$ cat config.mk
export PLATFORM = asap7
export DESIGN_NAME = fir_seq_ctrl
export DESIGN_NICKNAME = d
export VERILOG_FILES = /design/src/rtl/fir_pkg.sv /design/src/rtl/fir_coef_shifter.sv /design/src/rtl/fir_seq_ctrl.sv
export SDC_FILE = /design/constraint.sdc
export NUM_CORES = 1
export LEC_CHECK = 0
export BUFFER_PORTS_ARGS = -buffer_cell BUFx2_ASAP7_75t_R
export CAP_MARGIN = 25
export CORE_ASPECT_RATIO = 0.5
export CORE_MARGIN = 2.5
export CORE_UTILIZATION = 29
export CORNER = BC
export DETAILED_ROUTE_END_ITERATION = 6
export SLEW_MARGIN = 20
export SYNTH_ARGS = -nofsm -noshare
export SYNTH_HDL_FRONTEND = slang
export SYNTH_SLANG_ARGS = --single-unit
$ cat constraint.sdc
# times in ps, capacitances in fF
create_clock -name clk -period 245 [get_ports clk]
set_input_delay 0 -clock clk [delete_from_list [all_inputs] [get_ports clk]]
set_output_delay 0 -clock clk [all_outputs]
set_load 5 [all_outputs]
$ cat src/rtl/fir_pkg.sv
// Shared state encoding and default sizing for the FIR input sequencer.
// FIR_SEQ_CTRL_DRAIN_EN adds the DRAIN state that flushes the FIR tail.
package fir_pkg;

    localparam int DEF_NBR_OF_TAPS  = 3;
    localparam int DEF_TAP_SIZE     = 3;
    localparam int DEF_X_N_SIZE     = 8;
    localparam int DEF_SETUP_CYCLES = 4;

    typedef enum logic [2:0] {
        ST_SETUP  = 3'd0,
        ST_IDLE   = 3'd1,
        ST_LOAD   = 3'd2,
        ST_STREAM = 3'd3
`ifdef FIR_SEQ_CTRL_DRAIN_EN
        , ST_DRAIN = 3'd4
`endif
    } fir_state_e;

endpackage

$ cat src/rtl/fir_coef_shifter.sv
// Holds a captured coefficient set and walks its taps from the top slice down,
// presenting the sign-extended slice that will be on the bus next cycle.
module fir_coef_shifter
    import fir_pkg::*;
#(
    parameter int NBR_OF_TAPS = DEF_NBR_OF_TAPS,
    parameter int TAP_SIZE    = DEF_TAP_SIZE,
    parameter int X_N_SIZE    = DEF_X_N_SIZE
) (
    input  logic                            clk,
    input  logic                            reset,
    input  logic                            load_i,
    input  logic                            shift_i,
    input  logic [NBR_OF_TAPS*TAP_SIZE-1:0] coef_data_i,
    output logic [X_N_SIZE-1:0]             slice_o,
    output logic                            last_o
);
    localparam int IDX_W = (NBR_OF_TAPS > 1) ? $clog2(NBR_OF_TAPS) : 1;

    logic [NBR_OF_TAPS-1:0][TAP_SIZE-1:0] hold_q, hold_d;
    logic [IDX_W-1:0]                     idx_q, idx_d;
    logic signed [TAP_SIZE-1:0]           tap;
    logic signed [X_N_SIZE-1:0]           tap_ext;

    always_comb begin
        hold_d = hold_q;
        idx_d  = idx_q;
        if (load_i) begin
            hold_d = coef_data_i;
            idx_d  = IDX_W'(NBR_OF_TAPS - 1);
        end else if (shift_i && idx_q != '0) begin
            idx_d = idx_q - 1'b1;
        end
    end

    always_ff @(posedge clk) begin
        if (reset) begin
            hold_q <= '0;
            idx_q  <= '0;
        end else begin
            hold_q <= hold_d;
            idx_q  <= idx_d;
        end
    end

    // Look ahead through the next-state values so the top can register the slice.
    assign tap     = hold_d[idx_d];
    assign tap_ext = X_N_SIZE'(tap);
    assign slice_o = tap_ext;
    assign last_o  = (idx_q == '0);

endmodule

$ cat src/rtl/fir_seq_ctrl.sv
// Sequencer feeding a FIR: coefficient loads, sample streaming, optional tail
// flush (DRAIN, enabled by FIR_SEQ_CTRL_DRAIN_EN). FIR-side outputs are registered.
module fir_seq_ctrl
    import fir_pkg::*;
#(
    parameter int NBR_OF_TAPS  = DEF_NBR_OF_TAPS,
    parameter int TAP_SIZE     = DEF_TAP_SIZE,
    parameter int X_N_SIZE     = DEF_X_N_SIZE,
    parameter int SETUP_CYCLES = DEF_SETUP_CYCLES
) (
    input  logic                            clk,
    input  logic                            reset,
    input  logic                            coef_valid,
    input  logic [NBR_OF_TAPS*TAP_SIZE-1:0] coef_data,
    output logic                            coef_ready,
    input  logic                            smp_valid,
    input  logic [X_N_SIZE-1:0]             smp_data,
    output logic                            smp_ready,
    output logic [X_N_SIZE-1:0]             fir_x_n,
    output logic                            fir_tvalid,
    output logic                            fir_set_coeffs,
    output logic                            cfg_done,
    output logic                            busy
);
    localparam int SU_W = (SETUP_CYCLES > 1) ? $clog2(SETUP_CYCLES) : 1;

    fir_state_e          state_q, state_d;
    logic [SU_W-1:0]     setup_q, setup_d;
    logic [X_N_SIZE-1:0] x_n_q, x_n_d;
    logic                tvalid_q, tvalid_d;
    logic                setc_q, setc_d;
    logic                done_q, done_d;
    logic                busy_q, busy_d;
    logic                coef_acc, smp_acc, setup_done;
    logic                coef_last;
    logic [X_N_SIZE-1:0] coef_slice;

`ifdef FIR_SEQ_CTRL_DRAIN_EN
    localparam int DRN_W = $clog2(2 * NBR_OF_TAPS);
    logic [DRN_W-1:0] drn_q, drn_d;
`endif

    // Readies are decoded from registered state so they can react to valid in-cycle.
    assign coef_acc   = (state_q == ST_IDLE) && coef_valid;
    assign smp_acc    = (state_q == ST_STREAM) && smp_valid && !coef_valid;
    assign setup_done = (int'(setup_q) >= SETUP_CYCLES - 1);

    fir_coef_shifter #(
        .NBR_OF_TAPS (NBR_OF_TAPS),
        .TAP_SIZE    (TAP_SIZE),
        .X_N_SIZE    (X_N_SIZE)
    ) u_shifter (
        .clk         (clk),
        .reset       (reset),
        .load_i      (coef_acc),
        .shift_i     ((state_q == ST_LOAD) && !coef_last),
        .coef_data_i (coef_data),
        .slice_o     (coef_slice),
        .last_o      (coef_last)
    );

    always_ff @(posedge clk) begin
        if (reset) begin
            state_q  <= ST_SETUP;
            setup_q  <= '0;
            x_n_q    <= '0;
            tvalid_q <= 1'b0;
            setc_q   <= 1'b0;
            done_q   <= 1'b0;
            busy_q   <= 1'b1;
        end else begin
            state_q  <= state_d;
            setup_q  <= setup_d;
            x_n_q    <= x_n_d;
            tvalid_q <= tvalid_d;
            setc_q   <= setc_d;
            done_q   <= done_d;
            busy_q   <= busy_d;
        end
    end

`ifdef FIR_SEQ_CTRL_DRAIN_EN
    always_ff @(posedge clk) begin
        if (reset) drn_q <= '0;
        else       drn_q <= drn_d;
    end
`endif

    always_comb begin
        state_d = state_q;
        setup_d = setup_q;
`ifdef FIR_SEQ_CTRL_DRAIN_EN
        drn_d   = drn_q;
`endif
        case (state_q)
            ST_SETUP: begin
                if (setup_done) state_d = ST_IDLE;
                else            setup_d = setup_q + 1'b1;
            end
            ST_IDLE: begin
                if (coef_valid)     state_d = ST_LOAD;
                else if (smp_valid) state_d = ST_STREAM;
            end
            ST_LOAD: begin
                if (coef_last) state_d = ST_IDLE;
            end
            ST_STREAM: begin
                // Any cycle without an accepted sample ends the burst.
                if (!smp_acc) begin
`ifdef FIR_SEQ_CTRL_DRAIN_EN
                    state_d = ST_DRAIN;
                    drn_d   = DRN_W'(2 * NBR_OF_TAPS - 2);
`else
                    state_d = ST_IDLE;
`endif
                end
            end
`ifdef FIR_SEQ_CTRL_DRAIN_EN
            ST_DRAIN: begin
                if (drn_q == '0) state_d = ST_IDLE;
                else             drn_d   = drn_q - 1'b1;
            end
`endif
            default: state_d = ST_SETUP;
        endcase
    end

    always_comb begin
        x_n_d    = '0;
        tvalid_d = 1'b0;
        setc_d   = 1'b0;
        done_d   = (state_q == ST_LOAD) && coef_last;
        busy_d   = (state_d != ST_IDLE);
        if (smp_acc) begin
            x_n_d    = smp_data;
            tvalid_d = 1'b1;
        end
        case (state_d)
            ST_LOAD: begin
                setc_d = 1'b1;
                x_n_d  = coef_slice;
            end
`ifdef FIR_SEQ_CTRL_DRAIN_EN
            ST_DRAIN: tvalid_d = 1'b1;
`endif
            default: ;
        endcase
    end

    assign coef_ready     = coef_acc;
    assign smp_ready      = smp_acc;
    assign fir_x_n        = x_n_q;
    assign fir_tvalid     = tvalid_q;
    assign fir_set_coeffs = setc_q;
    assign cfg_done       = done_q;
    assign busy           = busy_q;

endmodule
After elaboration in Yosys (flattened, before gate mapping)
Index checks and enable logic that the tools add are counted.
{"block": "classes", "n_addsub": 2, "magnitude_cmp": 2, "n_eq_ne": 5, "muxes": 15, "bitwise_logic": 1, "n_reduce_logical": 12}
{"op": "$mux W3", "count": 6}
{"op": "$mux W8", "count": 2}
{"op": "$pmux W3 S4", "count": 1}
{"op": "$eq A3 B2 Y1 const B", "count": 3}
{"op": "$mux W9", "count": 1}
{"op": "$bmux W3 S2", "count": 1}
{"op": "$logic_and A1 B1 Y1", "count": 6}
{"op": "$mux W2", "count": 2}
{"op": "$eq A3 B1 Y1 const B", "count": 1}
{"op": "$logic_not A3 Y1", "count": 1}
{"op": "$lt A2 B3 Y1 const B", "count": 1}
{"op": "$ne A3 B1 Y1 const B", "count": 1}
{"op": "$add A2 B1 Y2 const B", "count": 1}
{"op": "$ge A2 B2 Y1 const B", "count": 1}
{"op": "$logic_not A1 Y1", "count": 2}
{"op": "$logic_not A2 Y1", "count": 1}
{"op": "$mux W1", "count": 2}
{"op": "$reduce_and A2 Y1", "count": 1}
{"op": "$reduce_bool A2 Y1", "count": 1}
{"op": "$sub A2 B1 Y2 const B", "count": 1}
{"op": "$not A1 Y1", "count": 1}
{"block": "word_totals", "reg_bits": 28, "out_inout_bits": 14}

Logic depth before layout (Yosys ltp)
Gate-level depths: netlist (run 1).
{"block": "logic_depth", "depth_word": 9, "mapped_depth": 8}

Cells and area by module
From an unflattened synthesis (run 1), not the netlist that was laid out.
{"block": "unflattened", "cells_unflattened": 141, "hier_area_um2": 18.458}
{"mod": "fir_seq_ctrl", "n_inst": 1, "cells_per_inst": 69, "area_per_inst_um2": 9.346, "seq_area_each_um2": 4.666}
{"mod": "fir_coef_shifter", "n_inst": 1, "cells_per_inst": 72, "area_per_inst_um2": 9.112, "seq_area_each_um2": 3.208}

Least setup slack after synthesis (run 1)
Ideal clock, no wire load.
{"block": "synth_path", "kind": "flip-flop to flip-flop", "start": "register state_q[0]", "end": "register x_n_q[2] (netlist: fir_x_n[2])", "setup_ps": 15.3, "t_arrival_ps": 194.2, "required_time_ps": 229.7, "setup_slack_ps": 35.5, "path_stages_with_launch": 8, "n_path_buf": 2, "synth_period_minus_slack_ps": 209.5, "cell_sequence": "DFFHQNx1 > INVx3 > OA211x2 > OR4x1 > BUFx6f > OR5x1 > BUFx6f > NAND2x2"}
{"block": "synth_between", "elab_chain_cells": 8, "word_cells_on_any_way": 23, "cone_classes": "4 x eq/ne; 13 x mux; 6 x reduce/logical"}
{"element": "start, declared", "line": "fir_seq_ctrl.sv:27", "source": "fir_state_e state_q, state_d;"}
{"element": "start signal, assigned", "line": "fir_seq_ctrl.sv:72", "source": "state_q <= state_d;"}
{"element": "$eq A3 B2 Y1", "line": "fir_seq_ctrl.sv:56, fir_seq_ctrl.sv:95"}
{"element": "$logic_and A1 B1 Y1", "line": "fir_seq_ctrl.sv:56", "source": ".shift_i ((state_q == ST_LOAD) && !coef_last),"}
{"element": "$logic_and A1 B1 Y1", "line": "fir_coef_shifter.sv:31", "source": "end else if (shift_i && idx_q != '0) begin"}
{"element": "$mux W2", "line": "fir_coef_shifter.sv:31"}
{"element": "$mux W2", "line": "fir_coef_shifter.sv:28", "source": "if (load_i) begin"}
{"element": "$bmux W3 S2", "line": "fir_coef_shifter.sv:47", "source": "assign tap = hold_d[idx_d];"}
{"element": "$mux W3 (implied by the code)", "line": "fir_coef_shifter.sv:47"}
{"element": "$mux W8 (*)", "line": "fir_seq_ctrl.sv:138", "source": "case (state_d)"}
{"element": "end signal, assigned", "line": "fir_seq_ctrl.sv:74", "source": "x_n_q <= x_n_d;"}
{"element": "end, declared", "line": "fir_seq_ctrl.sv:29", "source": "logic [X_N_SIZE-1:0] x_n_q, x_n_d;"}
Mark *: on every way between the ends. The rest lies on a longest branch, timed or not. The select of a mux whose other input is x is not followed.
A chain may end at the register's enable or synchronous reset.

Final worst setup path (run 1)
{"block": "layout_path", "start": "register state_q[0]", "end": "register x_n_q[1] (netlist: fir_x_n[1])"}
The elaborated chain is that of the path after synthesis.

==> results.yml, run 1 <==
run_status:
  run_status: "finished, violations left"
  violations: "negative hold slack"
hold_path:
  hp-start: "coef_data[4]"
  min_to: "u_shifter.hold_q[4]"
  hp-class: "primary input to register"
  hold_path_depth: 4
power:
  power_frac_seq: 0.465
  switchingPower_mw: 0.100
  p_leak_nw: 17.2
  p_total_mw: 0.406
  pwr-share-clk: 0.338
  p_sw_frac: 0.247
  power_density_nw_per_um2: 15300
  p_int_mw: 0.306
  max-vdd-ir-drop_mv: 4.19
  p_comb_frac: 0.197
sta:
  setup_tns_ps: 0
  slew_headroom: 0.769
  rsz0062_at_grt: "false"
  clock_skew_ps: 3.39
  finalHoldViolations: 1
  final_max_slew_viol_count: 0
  setup_violations: 0
  fin_crit_sh: 0.928
  setup_slack_ps: 17.6
  hold_ws_ps: -0.491
  worstMarginPinSlew_ps: 73.9
  finalCriticalPeriod_ps: 227
  fmax_mhz: 4400
detailed_routing:
  avgViaCountPerCell: 5.73
  wl_m3_um: 187
  wl_per_cell_um: 1.62
  wl_m4_um: 31
  totalWireLength_um: 437
  drt_iter0_drc: 21
  m2_length_um: 190
  vias: 1546
  antenna_left: 0
  dr.pass1.iters: 2
  drc: 0
yosys:
  syn_inst: 152
  synth_area_leaders: "DFFHQNx1 (41%), NAND2x1 (6.8%), OA21x2 (6.3%)"
  yosys_register_bits: 27
  synth_most_common_cell: "DFFHQNx1"
  synth_fa_ha_area_frac: 0
  synth-simple-area-share: 0.260
  ys_seq_area_frac: 0.406
  synth_compound_area_frac: 0.232
  yosysTopAreaCell: "DFFHQNx1"
  ys_top_cells_by_count: "DFFHQNx1 (27), INVx1 (25), NAND2x1 (15)"
  synth_xor_area_frac: 0
  syn-num-nets: 173
  synth-async-reset-ratio: 0
  yosys.cell_types.count: 25
  synth_area_um2: 19.4
  synth_comb_area_leader: "simple AND/OR/NAND/NOR gates"
  post_synth.cell_area_avg_um2: 0.128
  synth_top_area_frac: 0.406
  yosys_warnings: 1
  synthFlopType: "DFFHQNx1"
floorplanning:
  design.core.area_um2: 62.1
  die_x_um: 16.6
  die_area_um2: 179
  ios: 35
  initial_core_util: 0.312
  die_h_um: 10.8
  rows: 20
global_route:
  use_m2: 0.0698
  use_m4: 0.00817
  grt-busiest-layer: "M2"
  global_route.usage.m3: 0.0550
  grt_max_degree: 17
  grt_pass1_wl_um: 702
  grt_pass1_vias: 1484
  track_usage: 0.0299
  gr-total-overflow: 0
setup_path:
  critPathMaxStageDelay_ps: 70
  critical_path_class: "register to register"
  cp.buffers_inverters: 4
  required_ps: 280
  endpoint_kind: "register"
  crit_family: "flip-flops"
  crit_slowest_cell: "DFFHQNx1"
  cp_data_arrival_time_ps: 263
  r2r_setup_slack_ps: 18
  cp_common_cell: "BUFx3"
  cp-start-kind: "register"
  crit_fanout: 11
  r2r_start: "state_q[0]"
  r2r_cells: 8
  crit-reg2reg-capture: "fir_x_n[1]"
  crit_chain: "INVx3 -> BUFx3 -> NAND2x1 -> BUFx3 -> AO21x1 -> AND4x1 -> AO221x1 -> BUFx2"
cts:
  ctsHoldBuffers: 41
  cts_setup_buffers: 0
  clock_sinks: 27
  clkTransAtPathRegs_ps: 24
  cts_resized: 0
  cts-htree-levels: 1
  cts_buffer_depth: 2
  cts_buffers: 3
  cts_tree: "built"
  root_buffer: "BUFx4"
  clk_latency_ps: 43
layout:
  areaGrowthSynthToFinish_pct: 36.7
  drive_gt1_frac: 0.522
  antenna_cells: 0
  final_nets: 252
place:
  gp_congestion: 0.548
  hpwl_um: 329
  preCtsSetupSlack_ps: 26.8
  io_buffers: 34
job:
  max_cap_viol_count: 0
==> per-layer routing <==
metal,vias up,part of all wire
M6,0,0
M7,-,0
M4,19,0.071
M3,81,0.43
M1,657,-
M2,789,0.43
M5,0,0.062
==> through the flow <==
step                instances   util  cell area [µm²]
floorplan                 152      -             19.4
global placement          224  0.366             22.7
detailed placement        224  0.366             22.7
CTS                       269  0.426             26.5
global route              270  0.427             26.5
finish                    270  0.427             26.5
==> flip-flops by register name (all words and copies together), names as in the netlist <==
name	flops
busy	1
cfg_done	1
fir_set_coeffs	1
fir_tvalid	1
fir_x_n	8
setup_q	2
state_q	2
u_shifter.hold_q	9
u_shifter.idx_q	2
==> cell usage in the layout, fill, tap and decap left out, types with 2 or more instances in the layout <==
cell type | netlist | layout
BUFx4 | 0 | 3
AND3x1 | 7 | 7
AO221x1 | 3 | 3
OAI21x1 | 2 | 2
AOI211x1 | 3 | 3
AND2x2 | 7 | 7
BUFx3 | 2 | 5
NAND2x2 | 6 | 6
OR4x1 | 2 | 2
OA21x2 | 12 | 12
NAND2x1 | 15 | 15
OA211x2 | 5 | 5
AND4x1 | 6 | 6
AOI21x1 | 4 | 4
NOR2x1 | 7 | 7
DFFHQNx1 | 27 | 27
INVx1 | 25 | 25
BUFx2 | 2 | 76
AO21x1 | 8 | 8
==> final cells by class <==
cell class,instances,area (µm²)
repair buffers,81,5.98
fillers,320,35.6
multi-input cells,91,9.55
flip-flops and latches,27,7.87
inverters,27,1.22
well taps,40,1.17
clock buffers,4,0.744
==> power by group through the flow <==
stage                     registers, mW  logic (mW)  clock network [mW]
after floorplan                   0.193      0.0539                   0
after global placement            0.196      0.0649                   0
after detailed placement          0.196      0.0652                   0
after CTS                         0.189      0.0796               0.140
after global routing              0.190      0.0837               0.144
final                             0.189      0.0799               0.137
==> logic make-up after synthesis <==
logic type	count (synthesis)
AOI/OAI and AO/OA	39
buffers and inverters	34
DFF	27
and+or+nand+nor	52
==> worst min-delay path, cell delays in order <==
cell     delay, ps
BUFx2           11
BUFx2           12
BUFx2           12
OA211x2         21
==> how the worst max path moves through the flow <==
| stage | slack [ps] | from | cells past startpoint | to |
|---|---|---|---|---|
| after global placement | 28 | state_q[0] | 7 | fir_x_n[5] |
| after global routing | 10 | state_q[0] | 8 | fir_x_n[1] |
| after detailed placement | 27 | state_q[0] | 7 | fir_x_n[3] |
| after floorplan | 35 | state_q[0] | 7 | fir_x_n[2] |
| after CTS | 21 | state_q[0] | 8 | fir_x_n[1] |
| final | 18 | state_q[0] | 8 | fir_x_n[1] |
Power figures use the tool's default switching activity.
==> inputs of run 2 (changes only) <==
--- a/config.mk
+++ b/config.mk
@@ -8,10 +8,10 @@
 export BUFFER_PORTS_ARGS = -buffer_cell BUFx2_ASAP7_75t_R
 export CAP_MARGIN = 25
 export CORE_ASPECT_RATIO = 0.5
-export CORE_MARGIN = 2.5
 export CORE_UTILIZATION = 29
 export CORNER = BC
 export DETAILED_ROUTE_END_ITERATION = 6
+export SKIP_LAST_GASP = 1
 export SLEW_MARGIN = 20
 export SYNTH_ARGS = -nofsm -noshare
 export SYNTH_HDL_FRONTEND = slang
==> results.yml, run 2 (synthesized netlist as in run 1, its figures left out) <==
sta:
  fin_crit_sh: 0.926
  finalHoldViolations: 0
  fmax_mhz: 4410
  slew_headroom: 0.773
  finalCriticalPeriod_ps: 227
  worstMarginPinSlew_ps: 72.5
  hold_ws_ps: 0.111
  setup_violations: 0
  final_max_slew_viol_count: 0
  rsz0062_at_grt: "false"
  setup_tns_ps: 0
  clock_skew_ps: 1.82
setup_path:
  required_ps: 245
  critPathMaxStageDelay_ps: 67
  cp-start-kind: "register"
  cp_data_arrival_time_ps: 227
  endpoint_kind: "primary output"
  crit_slowest_cell: "DFFHQNx1"
  crit_chain: "AND2x2 -> NAND2x1 -> BUFx3 -> INVx1 -> BUFx2"
  critical_path_class: "register to primary output"
  crit_fanout: 12
floorplanning:
  initial_core_util: 0.298
  die_area_um2: 106
  design.core.area_um2: 65.2
  die_h_um: 7.78
  rows: 21
  ios: 35
  die_x_um: 13.6
cts:
  clk_latency_ps: 41
  cts_buffer_depth: 2
  clock_sinks: 27
  cts-htree-levels: 1
  cts_tree: "built"
  root_buffer: "BUFx4"
  clkTransAtPathRegs_ps: 22
  cts_setup_buffers: 0
  cts_buffers: 3
layout:
  regMostFlops: "u_shifter.hold_q"
  final_cell_mix: "BUFx2 (79), DFFHQNx1 (27), INVx1 (25)"
  largest_reg_flops: 9
  areaGrowthSynthToFinish_pct: 38.2
  antenna_cells: 0
  final_nets: 255
  drive_gt1_frac: 0.528
  layout_commonest_cell: "BUFx2"
job:
  max_cap_viol_count: 0
place:
  gp_congestion: 0.524
  io_buffers: 34
  hpwl_um: 274
run_status:
  run_status: "finished, final reports clean"
detailed_routing:
  avgViaCountPerCell: 5.47
  antenna_left: 0
  drc: 0
  dr.pass1.iters: 3
  wl_per_cell_um: 1.37
  drt_iter0_drc: 13
  vias: 1504
  totalWireLength_um: 376
global_route:
  grt_pass1_wl_um: 635
  track_usage: 0.0469
  gr-total-overflow: 0
  grt_max_degree: 17
  grt_pass1_vias: 1536
hold_path:
  hp-class: "primary input to register"
power:
  max-vdd-ir-drop_mv: 4.34
  p_leak_nw: 17.4
  power_density_nw_per_um2: 15200
## run 2: cell count changes in the layout (fill, tap and decap cells not counted)
cell	delta
BUFx2	+3
## run 2: final timing paths
path / startpoint / endpoint / slack (ps) / cells past startpoint
hold reg to reg: u_shifter.hold_q[8] / u_shifter.hold_q[8] / 41 / 1
setup reg to reg: state_q[1] / fir_x_n[0] / 22 / 8
hold / removal: reset / u_shifter.hold_q[8] / 0.1 / 4
setup / recovery: state_q[1] / coef_ready / 18 / 5
## run 2: cell type report
cell class | instances | area (µm²)
clock buffer | 4 | 0.744
timing repair buffer | 84 | 6.20
tap | 42 | 1.22
multi-input combinational | 91 | 9.55
inverter | 27 | 1.22
fill | 334 | 38.4
sequential | 27 | 7.87
## run 2: layer usage
layer / vias to the layer above / wire, µm / GRT usage
M2: 759 / 152 / 0.0977
M3: 58 / 169 / 0.0927
M5: 0 / 20 / 0.0206
M1: 663 / - / -
M4: 24 / 34 / 0.0191
M7: - / 0 / 0
M6: 0 / 0 / 0
## run 2: through the flow
stage | std cells | setup WS (ps) | power, mW | instance area [µm²] | utilization
CTS | 275 | 16.8 | 0.411 | 26.8 | 0.411
global route | 275 | 7.49 | 0.419 | 26.8 | 0.411
global placement | 226 | 27.6 | 0.261 | 22.8 | 0.349
detailed placement | 226 | 25.4 | 0.261 | 22.8 | 0.349
floorplan | 152 | 35.5 | 0.247 | 19.4 | -
finish | 275 | 18.1 | 0.408 | 26.8 | 0.411
## run 2: critical path: cells and delay by family, from the launching register on
| family | cells | cell delay (ps) |
|---|---|---|
| DFF | 1 | 67 |
| and+or+nand+nor | 2 | 61 |
| buffers and inverters | 3 | 54 |
## run 2: what timing repair did
| item | 4_1_cts | 5_1_grt |
|---|---|---|
| endpoints found under the hold margin | 23 | 0 |
| hold buffers | 45 | 0 |
| gates resized for setup | 0 | 0 |
## run 2: power breakdown
group / switching (mW) / internal [mW] / total, mW
combinational: 0.0382 / 0.0432 / 0.0814
sequential: 0.00833 / 0.180 / 0.189
clock: 0.0540 / 0.0837 / 0.138
==> inputs of run 3 (changes only) <==
--- a/config.mk
+++ b/config.mk
@@ -8,7 +8,7 @@
 export BUFFER_PORTS_ARGS = -buffer_cell BUFx2_ASAP7_75t_R
 export CAP_MARGIN = 25
 export CORE_ASPECT_RATIO = 0.5
-export CORE_UTILIZATION = 29
+export CORE_UTILIZATION = 35
 export CORNER = BC
 export DETAILED_ROUTE_END_ITERATION = 6
 export SKIP_LAST_GASP = 1
==> constraint.sdc (replaced) <==
# times in ps, capacitances in fF
create_clock -name clk -period 286 [get_ports clk]
set_input_delay 0 -clock clk [delete_from_list [all_inputs] [get_ports clk]]
set_output_delay 0 -clock clk [all_outputs]
set_load 5 [all_outputs]
==> results.yml, run 3 (synthesized netlist as in run 1, its figures left out) <==
floorplanning:
  design.core.area_um2: 53.7
  rows: 19
  ios: 35
  die_x_um: 12.5
  die_area_um2: 91.0
  die_h_um: 7.27
  initial_core_util: 0.361
setup_path:
  crit_fanout: 12
  critPathMaxStageDelay_ps: 70
  cp_data_arrival_time_ps: 273
  crit_start: "state_q[1]"
  endpoint_kind: "register"
  r2r_start: "state_q[1]"
  required_ps: 314
  cp.buffers_inverters: 0
  crit_slowest_cell: "DFFHQNx1"
  cp-start-kind: "register"
  critical_path_class: "register to register"
  crit_family: "simple AND/OR/NAND/NOR gates"
  crit_chain: "AND2x2 -> NAND2x1 -> NOR2x1 -> OR5x1 -> NAND2x2"
cts:
  clk_latency_ps: 39
  cts_buffers: 3
  clock_sinks: 27
  clkTransAtPathRegs_ps: 35
  cts_buffer_depth: 2
  cts-htree-levels: 1
  cts_tree: "built"
  root_buffer: "BUFx2"
  cts_setup_buffers: 0
sta:
  rsz0062_at_grt: "false"
  setup_slack_ps: 40.9
  worstMarginPinSlew_ps: 85.7
  finalCriticalPeriod_ps: 245
  clock_skew_ps: 3.47
  fmax_mhz: 4080
  setup_tns_ps: 0
  fin_crit_sh: 0.857
  slew_headroom: 0.732
  setup_violations: 0
  final_max_slew_viol_count: 0
  finalHoldViolations: 0
layout:
  antenna_cells: 0
  design_area_um2: 25.9
  layout_commonest_cell: "BUFx2"
  final_util: 0.482
  final_cells: 262
  regMostFlops: "u_shifter.hold_q"
  areaGrowthSynthToFinish_pct: 33.6
  largest_reg_flops: 9
  drive_gt1_frac: 0.509
  final_cell_mix: "BUFx2 (75), DFFHQNx1 (27), INVx1 (25)"
  final_nets: 246
detailed_routing:
  vias: 1465
  totalWireLength_um: 356
  drt_iter0_drc: 15
  wl_per_cell_um: 1.36
  dr.pass1.iters: 3
  drc: 0
  avgViaCountPerCell: 5.59
  antenna_left: 0
hold_path:
  hp-start: "smp_valid"
  hp-class: "primary input to register"
global_route:
  grt_pass1_wl_um: 603
  grt_max_degree: 17
  track_usage: 0.0517
  gr-total-overflow: 0
  grt_pass1_vias: 1483
job:
  max_cap_viol_count: 0
place:
  numPlacedInstances: 220
  io_buffers: 34
  preCtsSetupSlack_ps: 47.4
  placed_area_um2: 22.5
  gp_congestion: 0.527
  hpwl_um: 270
power:
  p_leak_nw: 16.6
  power_density_nw_per_um2: 12900
  max-vdd-ir-drop_mv: 4.32
run_status:
  run_status: "finished, final reports clean"
## run 3: cell count changes in the layout (fill, tap and decap cells not counted)
cell,delta
BUFx2,-4
BUFx3,-2
BUFx4,-3
## run 3: power breakdown
group / leakage (nW) / total, mW / internal [mW] / switching, mW
clock: 0.587 / 0.107 / 0.0612 / 0.0461
sequential: 4.40 / 0.161 / 0.155 / 0.00607
combinational: 11.7 / 0.0671 / 0.0340 / 0.0330
## run 3: timing repair
item / in CTS / in global routing
resized for setup: 0 / 0
hold endpoints to repair: 23 / 0
hold buffers: 38 / 0
## run 3: cell type report
| class | instances | area [µm²] |
|---|---|---|
| Inverter | 27 | 1.22 |
| Sequential cell | 27 | 7.87 |
| Clock buffer | 4 | 0.656 |
| Timing Repair Buffer | 75 | 5.51 |
| Fill cell | 288 | 27.8 |
| Multi-Input combinational cell | 91 | 9.55 |
| Tap cell | 38 | 1.11 |
## run 3: worst paths after layout
check,endpoint,slack (ps),cells after the start
min reg2reg,setup_q[1],41,1
max,fir_x_n[3],41,5
max reg2reg,fir_x_n[3],41,5
min,state_q[1],2,4
## run 3: layer usage
layer / routed length, µm / global-route usage
M2: 161 / 0.119
M3: 154 / 0.0988
M4: 29 / 0.0206
M5: 12 / 0.0146
M6: 0 / 0
M7: 0 / 0
## run 3: metrics by stage
step | power, mW | hold WS (ps)
3_3_place_gp | 0.223 | 19.5
3_5_place_dp | 0.223 | 19.3
6_report | 0.335 | 1.84
4_1_cts | 0.337 | 0.960
5_1_grt | 0.345 | 1.13
2_1_floorplan | 0.211 | 5.52
## run 3: worst min-delay path, cell delays in order
cell     delay, ps
BUFx2           10
BUFx2           15
AO211x2         17
AND3x1          11
